[config.mk]
export PLATFORM = ihp-sg13g2
export DESIGN_NAME = inst_mem_loader_flat
export DESIGN_NICKNAME = d
export VERILOG_FILES = /design/src/rtl/inst_mem_loader_if.sv /design/src/rtl/inst_mem_loader.sv /design/src/flat_wrapper.sv
export SDC_FILE = /design/constraint.sdc
export NUM_CORES = 1
export LEC_CHECK = 0
export BUFFER_PORTS_ARGS = -buffer_cell sg13g2_buf_2
export CAP_MARGIN = 20
export CELL_PAD_IN_SITES_DETAIL_PLACEMENT = 1
export CELL_PAD_IN_SITES_GLOBAL_PLACEMENT = 1
export CORE_MARGIN = 30
export CORE_UTILIZATION = 25
export DETAILED_ROUTE_END_ITERATION = 6
export PLACE_DENSITY_LB_ADDON = 0.1
export SLEW_MARGIN = 5
export SYNTH_ARGS = -nofsm -noshare
export SYNTH_HDL_FRONTEND = slang
export SYNTH_SLANG_ARGS = --single-unit
export TNS_END_PERCENT = 1
[constraint.sdc]
create_clock -name clk -period 1.4 [get_ports clk]
set_input_delay 0.14 -clock clk [delete_from_list [all_inputs] [get_ports clk]]
set_output_delay 0.14 -clock clk [all_outputs]
set_load 0.02 [all_outputs]
[src/rtl/inst_mem_loader_if.sv]
// Byte-stream input and instruction-RAM write port of the instruction memory loader.
interface inst_mem_loader_if;
    logic        in_valid;
    logic        in_ready;
    logic [7:0]  in_data;
    logic        wr_en;
    logic [31:0] wr_addr;
    logic [31:0] wr_data;

    // master: the loader itself; slave: byte source plus RAM write port
    modport master (
        input  in_valid, in_data,
        output in_ready, wr_en, wr_addr, wr_data
    );

    modport slave (
        output in_valid, in_data,
        input  in_ready, wr_en, wr_addr, wr_data
    );
endinterface

[src/rtl/inst_mem_loader.sv]
// Loads a length-prefixed little-endian byte image into the instruction RAM and holds the core
// in reset until it is complete. Define LOADER_CHECKSUM_EN to require a trailing XOR byte.
module inst_mem_loader #(
    parameter int unsigned DEPTH = 128
) (
    input  logic                clk,
    input  logic                reset,
    input  logic                start,
    inst_mem_loader_if.master   bus,
    output logic                busy,
    output logic                done,
    output logic                error,
    output logic                cpu_hold
);
    localparam int unsigned AW = $clog2(DEPTH) + 1;

    typedef enum logic [2:0] {
        StIdle, StHdr, StData, StWrite, StChk, StDone, StErr
    } state_e;

    state_e        state_q, state_d;
    logic [AW-1:0] word_q, word_d;
    logic [AW-1:0] n_q, n_d;
    logic [1:0]    byte_q, byte_d;
    logic [31:0]   data_q, data_d;
    logic [7:0]    csum_q, csum_d;
    logic          in_ready;
    logic          wr_en;
    logic          accept;
    int unsigned   hdr_n;

    assign accept = bus.in_valid && in_ready;
    // A zero header means a full-depth image
    assign hdr_n  = (bus.in_data == 8'd0) ? DEPTH : 32'(bus.in_data);

    always_ff @(posedge clk or posedge reset) begin
        if (reset) begin
            state_q <= StIdle;
            word_q  <= '0;
            n_q     <= '0;
            byte_q  <= '0;
            data_q  <= '0;
            csum_q  <= '0;
        end else begin
            state_q <= state_d;
            word_q  <= word_d;
            n_q     <= n_d;
            byte_q  <= byte_d;
            data_q  <= data_d;
            csum_q  <= csum_d;
        end
    end

    always_comb begin
        state_d  = state_q;
        word_d   = word_q;
        n_d      = n_q;
        byte_d   = byte_q;
        data_d   = data_q;
        csum_d   = csum_q;
        in_ready = 1'b0;
        wr_en    = 1'b0;
        case (state_q)
            StIdle, StDone, StErr: begin
                if (start) state_d = StHdr;
            end
            StHdr: begin
                in_ready = 1'b1;
                if (accept) begin
                    if (hdr_n > DEPTH) begin
                        state_d = StErr;
                    end else begin
                        n_d     = AW'(hdr_n);
                        word_d  = '0;
                        byte_d  = '0;
                        csum_d  = '0;
                        state_d = StData;
                    end
                end
            end
            StData: begin
                in_ready = 1'b1;
                if (accept) begin
                    data_d[8*byte_q +: 8] = bus.in_data;
                    csum_d                = csum_q ^ bus.in_data;
                    byte_d                = byte_q + 2'd1;
                    if (byte_q == 2'd3) state_d = StWrite;
                end
            end
            StWrite: begin
                wr_en  = 1'b1;
                word_d = word_q + AW'(1);
                if (word_d == n_q) begin
`ifdef LOADER_CHECKSUM_EN
                    state_d = StChk;
`else
                    state_d = StDone;
`endif
                end else begin
                    state_d = StData;
                end
            end
`ifdef LOADER_CHECKSUM_EN
            StChk: begin
                in_ready = 1'b1;
                if (accept) state_d = (bus.in_data == csum_q) ? StDone : StErr;
            end
`endif
            default: state_d = StIdle;
        endcase
    end

    assign bus.in_ready = in_ready;
    assign bus.wr_en    = wr_en;
    assign bus.wr_addr  = 32'(word_q);
    assign bus.wr_data  = data_q;
    assign busy     = (state_q == StHdr) || (state_q == StData) ||
                      (state_q == StWrite) || (state_q == StChk);
    assign done     = (state_q == StDone);
    assign error    = (state_q == StErr);
    assign cpu_hold = (state_q != StDone);
endmodule

[src/flat_wrapper.sv]
// flat-port wrapper written by rule: the top's interface ports become plain ports
module inst_mem_loader_flat 
#(
    parameter int unsigned DEPTH = 128
)
  (clk, reset, start, busy, done, error, cpu_hold, bus_in_valid, bus_in_data, bus_in_ready, bus_wr_en, bus_wr_addr, bus_wr_data);
  inst_mem_loader_if bus_i ();
  input  logic clk;
  input  logic reset;
  input  logic start;
  output logic busy;
  output logic done;
  output logic error;
  output logic cpu_hold;
  input wire logic [$bits(bus_i.in_valid)-1:0] bus_in_valid;
  input wire logic [$bits(bus_i.in_data)-1:0] bus_in_data;
  output wire logic [$bits(bus_i.in_ready)-1:0] bus_in_ready;
  output wire logic [$bits(bus_i.wr_en)-1:0] bus_wr_en;
  output wire logic [$bits(bus_i.wr_addr)-1:0] bus_wr_addr;
  output wire logic [$bits(bus_i.wr_data)-1:0] bus_wr_data;
  assign bus_i.in_valid = bus_in_valid;
  assign bus_i.in_data = bus_in_data;
  assign bus_in_ready = bus_i.in_ready;
  assign bus_wr_en = bus_i.wr_en;
  assign bus_wr_addr = bus_i.wr_addr;
  assign bus_wr_data = bus_i.wr_data;
  inst_mem_loader #(.DEPTH(DEPTH)) u_core (.clk(clk), .reset(reset), .start(start), .bus(bus_i), .busy(busy), .done(done), .error(error), .cpu_hold(cpu_hold));
endmodule
==> run_results.csv, run 1 <==
group,metric,value,unit
status,status,"completed",
sta,min_period,1.27,ns
critical_path,startpoint_type,"flop",
sta,clock_skew,0.00448,ns
global_routing,grt_pass1_wl,17.7,mm
sta,setup_violations,0,
clock_network,clockRootBuffer,"buf_4",
sta,tightest_slew,0.336,ns
clock_network,cts.path.max_buffers,2,
route,wl_per_cell,35.3,microns
route,drt_iter0_markers,73,
placement,port_buffers,57,
sta,slew_violations,0,
final_layout,insertedDiodeCount,0,
worst_hold_path,min_path_type,"in2reg",
floorplanning,core.rowCount,36,
critical_path,cp-startpoint,"u_core.state_q[1]",
sta,timing.fmax,785,MHz
critical_path,r2r_start,"u_core.state_q[2]",
power,power,5.18,mW
power,power_frac_clock,11.2,%
sta,max-slew-margin-rel,86.6,%
global_routing,track_usage,4.20,%
power,swShare,28.3,%
floorplanning,core,0.0188,sq mm
route,via_per_inst,5.66,
placement,gp_congestion,0.522,
synth,synthFlopType,"dfrbpq_1",
clock_network,cts_setup_buffers,0,
power,p_sw,1.47,mW
floorplanning,die_h,199,microns
synth,synthTopCellsByArea,"dfrbpq_1, mux2_1, buf_1",
synth,ys_warn_count,1,
synth,synth_top_area_share,54.1,%
critical_path,rrSetupSlack,0.18,ns
clock_network,clock_latency,0.23,ns
synth,synth_seq_cells,53,
global_routing,overflow,0,
sta,drv_fanout,0,
synth,synth_cells,251,
critical_path,crit_fanout,8,
clock_network,h-tree-depth,3,
route,ant_nets,0,
synth,synth_top_area_cell,"dfrbpq_1",
global_routing,grt_pass1_vias,2204,
synth,syn_avg_cell_area,19.1,sq um
sta,finalCritPeriodShare,91.0,%
power,p_leak,820,nW
route,routed_wl,12.3,mm
sta,rsz0062_at_grt,"false",
clock_network,cts_buffers,9,
floorplanning,dieArea,0.0394,sq mm
power,p_int,3.72,mW
route,route.detailed.drc,0,
placement,dp.cells,335,
global_routing,antenna_found_initial,0,
power,p_comb_share,31.5,%
floorplanning,die_w,199,microns
critical_path,required,1.26,ns
clock_network,hold_buffers,0,
clock_network,clkTransAtPathRegs,0.05,ns
floorplanning,io_pins,82,
floorplanning,start_util,25.5,%
sta,hold_viol,0,
power,vdd_ir_drop_max,0.00672,V
run,cap_violations,0,
clock_network,cts_tree,"done",
critical_path,worstSetupPathType,"reg2out",
placement,dp_hpwl,9.98,mm
floorplanning,taps,0,
critical_path,worstSetupEndpoint,"bus_wr_en",
critical_path,worstPathArrival,1.13,ns
final_layout,final_nets,358,
critical_path,worst_r2r_path_depth,5,
final_layout,area_growth,17.9,%
critical_path,r2r_end,"u_core.bus.wr_data[15]",
route,drt-pass1-iter-count,4,
power,p_per_area,916,mW/mm^2
synth,syn-cell-area,0.00480,sq mm
synth,ys_seq_area_share,54.1,%
route,vias,1965,
global_routing,grt_max_degree,9,
synth,yosysUniqueCellTypes,30,
final_layout,drive_gt1_share,22.2,%
clock_network,cts_num_sinks,53,
critical_path,setup.worst_path.end_class,"output port",
final_layout,fill_cells,1345,
final_layout,fin_cells,347,
power,seq_power_share,57.2,%
cells in the mapped netlist, types with 2 or more instances:
master and instances:
dfrbpq_1 53, and4_1 3, a21o_1 5, nand2_1 10
a22oi_1 2, buf_1 27, and2_1 5, nand2b_1 5
xor2_1 2, inv_1 9, a221oi_1 3, xnor2_1 5
nand3_1 9, mux2_1 42, a21oi_1 14, buf_4 4
nor3_1 3, nor2_1 13, o21ai_1 19, nor2b_1 8
state kept, by name (all words and copies together), names as in the netlist:
name,flops
u_core.byte_q,2
u_core.n_q,8
u_core.state_q,3
u_core.word_q,8
u_core.bus.wr_data,32
final cells by class:
class                      instances  area (sq um)  area share (%)
sequential                        53          2600            45.9
multi-input combinational        156          1890            33.4
timing repair buffer              93           802            14.2
tie                               24           174            3.08
clock buffer                       9           131            2.31
inverter                           9          49.0           0.865
clock inverter                     3          16.3           0.288
critical path, cell delays in order (launching register included):
cell      delay [ns]
dfrbpq_1        0.23
buf_1           0.14
and2_1          0.13
nand2_1         0.07
inv_1           0.06
buf_2           0.14
buf_2           0.13
power by group through the flow:
stage | Combinational, mW | Sequential [mW] | Clock [mW]
3_3_place_gp | 1.67 | 3.01 | 0
3_5_place_dp | 1.69 | 3.00 | 0
6_report | 1.64 | 2.97 | 0.582
2_1_floorplan | 0.897 | 3.13 | 0
4_1_cts | 1.69 | 2.98 | 0.609
5_1_grt | 1.83 | 3.02 | 0.662
per-layer routing:
layer / routed length [microns] / track usage (%) / vias to the layer above
Metal1: - / - / 1062
Metal2: 6080 / 9.40 / 897
Metal3: 6150 / 7.57 / 6
Metal4: 32 / 0 / 0
Metal5: 0 / 0 / -
timing repair:
action / CTS / global route
endpoints found under the hold margin: 0 / 0
gates resized for setup: 1 / 3
pin swaps: 0 / 1
setup endpoints to repair: 1 / 9
worst min path at each step:
stage                      startpoint                endpoint  slack [ns]  cells past startpoint
2_1_floorplan          bus_in_data[4]           u_core.n_q[4]        0.24                      2
6_report               bus_in_data[1]           u_core.n_q[7]        0.15                      4
4_1_cts                bus_in_data[7]   u_core.bus.wr_data[7]        0.14                      2
3_3_place_gp   u_core.bus.wr_data[15]  u_core.bus.wr_data[15]        0.31                      1
5_1_grt                bus_in_data[7]   u_core.bus.wr_data[7]        0.13                      2
3_5_place_dp    u_core.bus.wr_data[4]   u_core.bus.wr_data[4]        0.31                      1
kinds of logic (layout without fill, tap and decap cells):
kind of cell	count (synthesis)	in the layout	synth area share, %
AO/OA/AOI/OAI	44	44	9.22
XOR/XNOR	7	7	2.12
buffers and inverters	41	114	6.50
flip-flops	53	53	54.1
multiplexers	42	42	15.9
other	1	24	0.151
AND/OR/NAND/NOR	63	63	12.1
through the flow:
| step | hold WS (ns) | instance area, sq um | util [%] | worst slack, ns | TNS (ns) |
|---|---|---|---|---|---|
| after global routing | 0.127 | 5660 | 30.1 | 0.00755 | 0 |
| after global placement | 0.309 | 5500 | 29.3 | -0.00730 | -0.0492 |
| after floorplan | 0.236 | 4970 | - | 0.124 | 0 |
| final | 0.146 | 5660 | 30.1 | 0.125 | 0 |
| after detailed placement | 0.309 | 5500 | 29.3 | -0.0421 | -0.580 |
| after CTS | 0.136 | 5650 | 30.0 | 0.0608 | 0 |
placed cells by master, fill, tap and decap left out, drive strengths merged, types with 3 or more instances in the layout:
cell / netlist / layout
buf: 32 / 102
dfrbpq: 53 / 53
mux2: 42 / 42
tielo: 1 / 24
o21ai: 19 / 19
a21oi: 15 / 15
nor2: 13 / 13
inv: 9 / 12
nand2: 10 / 10
nand3: 9 / 9
nor2b: 8 / 8
and2: 5 / 5
xnor2: 5 / 5
a21o: 5 / 5
nand2b: 5 / 5
nor3: 4 / 4
and4: 3 / 3
a221oi: 3 / 3
Power figures use the tool's default switching activity.
==> inputs of run 2 (changes only) <==
CELL_PAD_IN_SITES_DETAIL_PLACEMENT = 2   (was 1)
CELL_PAD_IN_SITES_GLOBAL_PLACEMENT = 2   (was 1)
==> run_results.csv, run 2 (synthesized netlist as in run 1, its figures left out) <==
group,metric,value,unit
floorplanning,die_h,199,microns
route,vias,2030,
critical_path,crit_family,"simple AND/OR/NAND/NOR gates",
worst_hold_path,min_path_type,"in2reg",
floorplanning,taps,0,
placement,gp_congestion,0.503,
clock_network,hold_buffers,0,
sta,clock_skew,0.00468,ns
final_layout,insertedDiodeCount,0,
final_layout,layout_commonest_cell,"buf_2",
route,drt_iter0_markers,95,
global_routing,antenna_found_initial,0,
global_routing,grt_pass1_vias,2352,
sta,drv_fanout,0,
sta,hold_viol,0,
sta,setup_violations,0,
critical_path,startpoint_type,"flop",
sta,hold_ws,0.143,ns
final_layout,area_growth,18.4,%
critical_path,required,1.52,ns
sta,min_period,1.24,ns
route,wl_metal4,0,microns
clock_network,h-tree-depth,3,
critical_path,max_stage_delay,0.21,ns
sta,rsz0062_at_grt,"false",
critical_path,slowest_stage,"dfrbpq_2",
floorplanning,core.rowCount,36,
sta,finalCritPeriodShare,88.5,%
floorplanning,dieArea,0.0394,sq mm
critical_path,worstPathBufferInverterCount,2,
clock_network,clkTransAtPathRegs,0.05,ns
route,wl_metal2,7.26,mm
critical_path,worstSetupPathType,"reg2reg",
sta,timing.fmax,807,MHz
route,via_per_inst,5.85,
status,status,"completed",
critical_path,worstPathArrival,1.36,ns
clock_network,cts_buffers,9,
floorplanning,io_pins,82,
final_layout,drive_gt1_share,23.3,%
power,p_leak,835,nW
power,vdd_ir_drop_max,0.0146,V
final_layout,final_cell_mix,"buf_2, dfrbpq_1, mux2_1",
critical_path,setup.worst_path.end_class,"flop",
clock_network,cts_num_sinks,53,
route,wl_per_cell,36.2,microns
clock_network,cts_tree,"done",
clock_network,clock_latency,0.24,ns
global_routing,grt_max_degree,9,
final_layout,final_nets,358,
floorplanning,die_w,199,microns
route,wl_metal3,5.29,mm
route,ant_nets,0,
sta,max-slew-margin-rel,89.6,%
floorplanning,start_util,25.5,%
critical_path,crit_fanout,7,
placement,post-place-ws,-0.0586,ns
global_routing,grt_pass1_wl,18.5,mm
sta,slew_violations,0,
global_routing,track_usage,4.35,%
clock_network,clockRootBuffer,"buf_4",
run,cap_violations,0,
route,routed_wl,12.6,mm
sta,worst_slack,0.161,ns
route,route.detailed.drc,0,
sta,tightest_slew,0.260,ns
power,p_per_area,922,mW/mm^2
placement,port_buffers,57,
critical_path,crit_chain,"nand2b_1, a221oi_1, buf_2, nand4_1, buf_4, mux2_1",
global_routing,overflow,0,
clock_network,cts.path.max_buffers,2,
final_layout,largest_reg_flops,32,
floorplanning,core,0.0188,sq mm
placement,dp_hpwl,10.2,mm
route,drt-pass1-iter-count,3,
-- run 2: layout make-up --
cell class,count,area (sq um)
clock buffer,9,131
clock inverter,3,16.3
fill,1313,13100
inverter,9,49.0
multi-input combinational,156,1890
sequential,53,2600
tie,24,174
timing repair buffer,93,829
-- run 2: what timing repair did --
item,CTS,global route
setup endpoints to repair,1,8
gates resized for setup,1,6
pin swaps,0,1
cloned,0,0
setup buffers,0,1
-- run 2: final timing paths --
path                                     endpoint  cells after the start  slack (ns)                    from
hold reg to reg            u_core.bus.wr_data[23]                      1        0.32  u_core.bus.wr_data[23]
setup reg to reg            u_core.bus.wr_data[8]                      6        0.16       u_core.state_q[0]
setup / recovery            u_core.bus.wr_data[8]                      6        0.16       u_core.state_q[0]
min in group asynchronous  u_core.bus.wr_data[26]                      2        0.20                   reset
max in group asynchronous  u_core.bus.wr_data[20]                      4        0.72                   reset
hold / removal             u_core.bus.wr_data[19]                      2        0.14          bus_in_data[3]
-- run 2: per-stage QoR --
| step | instance area (sq um) | setup TNS, ns | instances | utilization (%) | power (mW) |
|---|---|---|---|---|---|
| floorplan | 4970 | 0 | 274 | - | 4.03 |
| global placement | 5510 | 0 | 334 | 29.3 | 4.68 |
| detailed placement | 5510 | -0.356 | 334 | 29.3 | 4.71 |
| CTS | 5660 | 0 | 346 | 30.1 | 5.31 |
| global route | 5690 | 0 | 347 | 30.2 | 5.57 |
| finish | 5690 | 0 | 347 | 30.2 | 5.24 |
-- run 2: power by group --
| group | switching (mW) | internal [mW] |
|---|---|---|
| Sequential | 0.232 | 2.74 |
| Clock | 0.349 | 0.244 |
| Combinational | 0.926 | 0.753 |
| Total | 1.51 | 3.74 |
-- run 2: worst register-to-register path, stage delays in order (launching register included) --
cell and delay, ns:
dfrbpq_2 0.21, nand2b_1 0.16, a221oi_1 0.18, buf_2 0.13, nand4_1 0.16, buf_4 0.14, mux2_1 0.15
-- run 2: per-layer routing --
metal	part of all wire [%]	vias up	track usage [%]
Metal1	-	1060	-
Metal2	58	970	11.4
Metal3	42	0	6.55
Metal4	0	0	0
Metal5	0	-	0
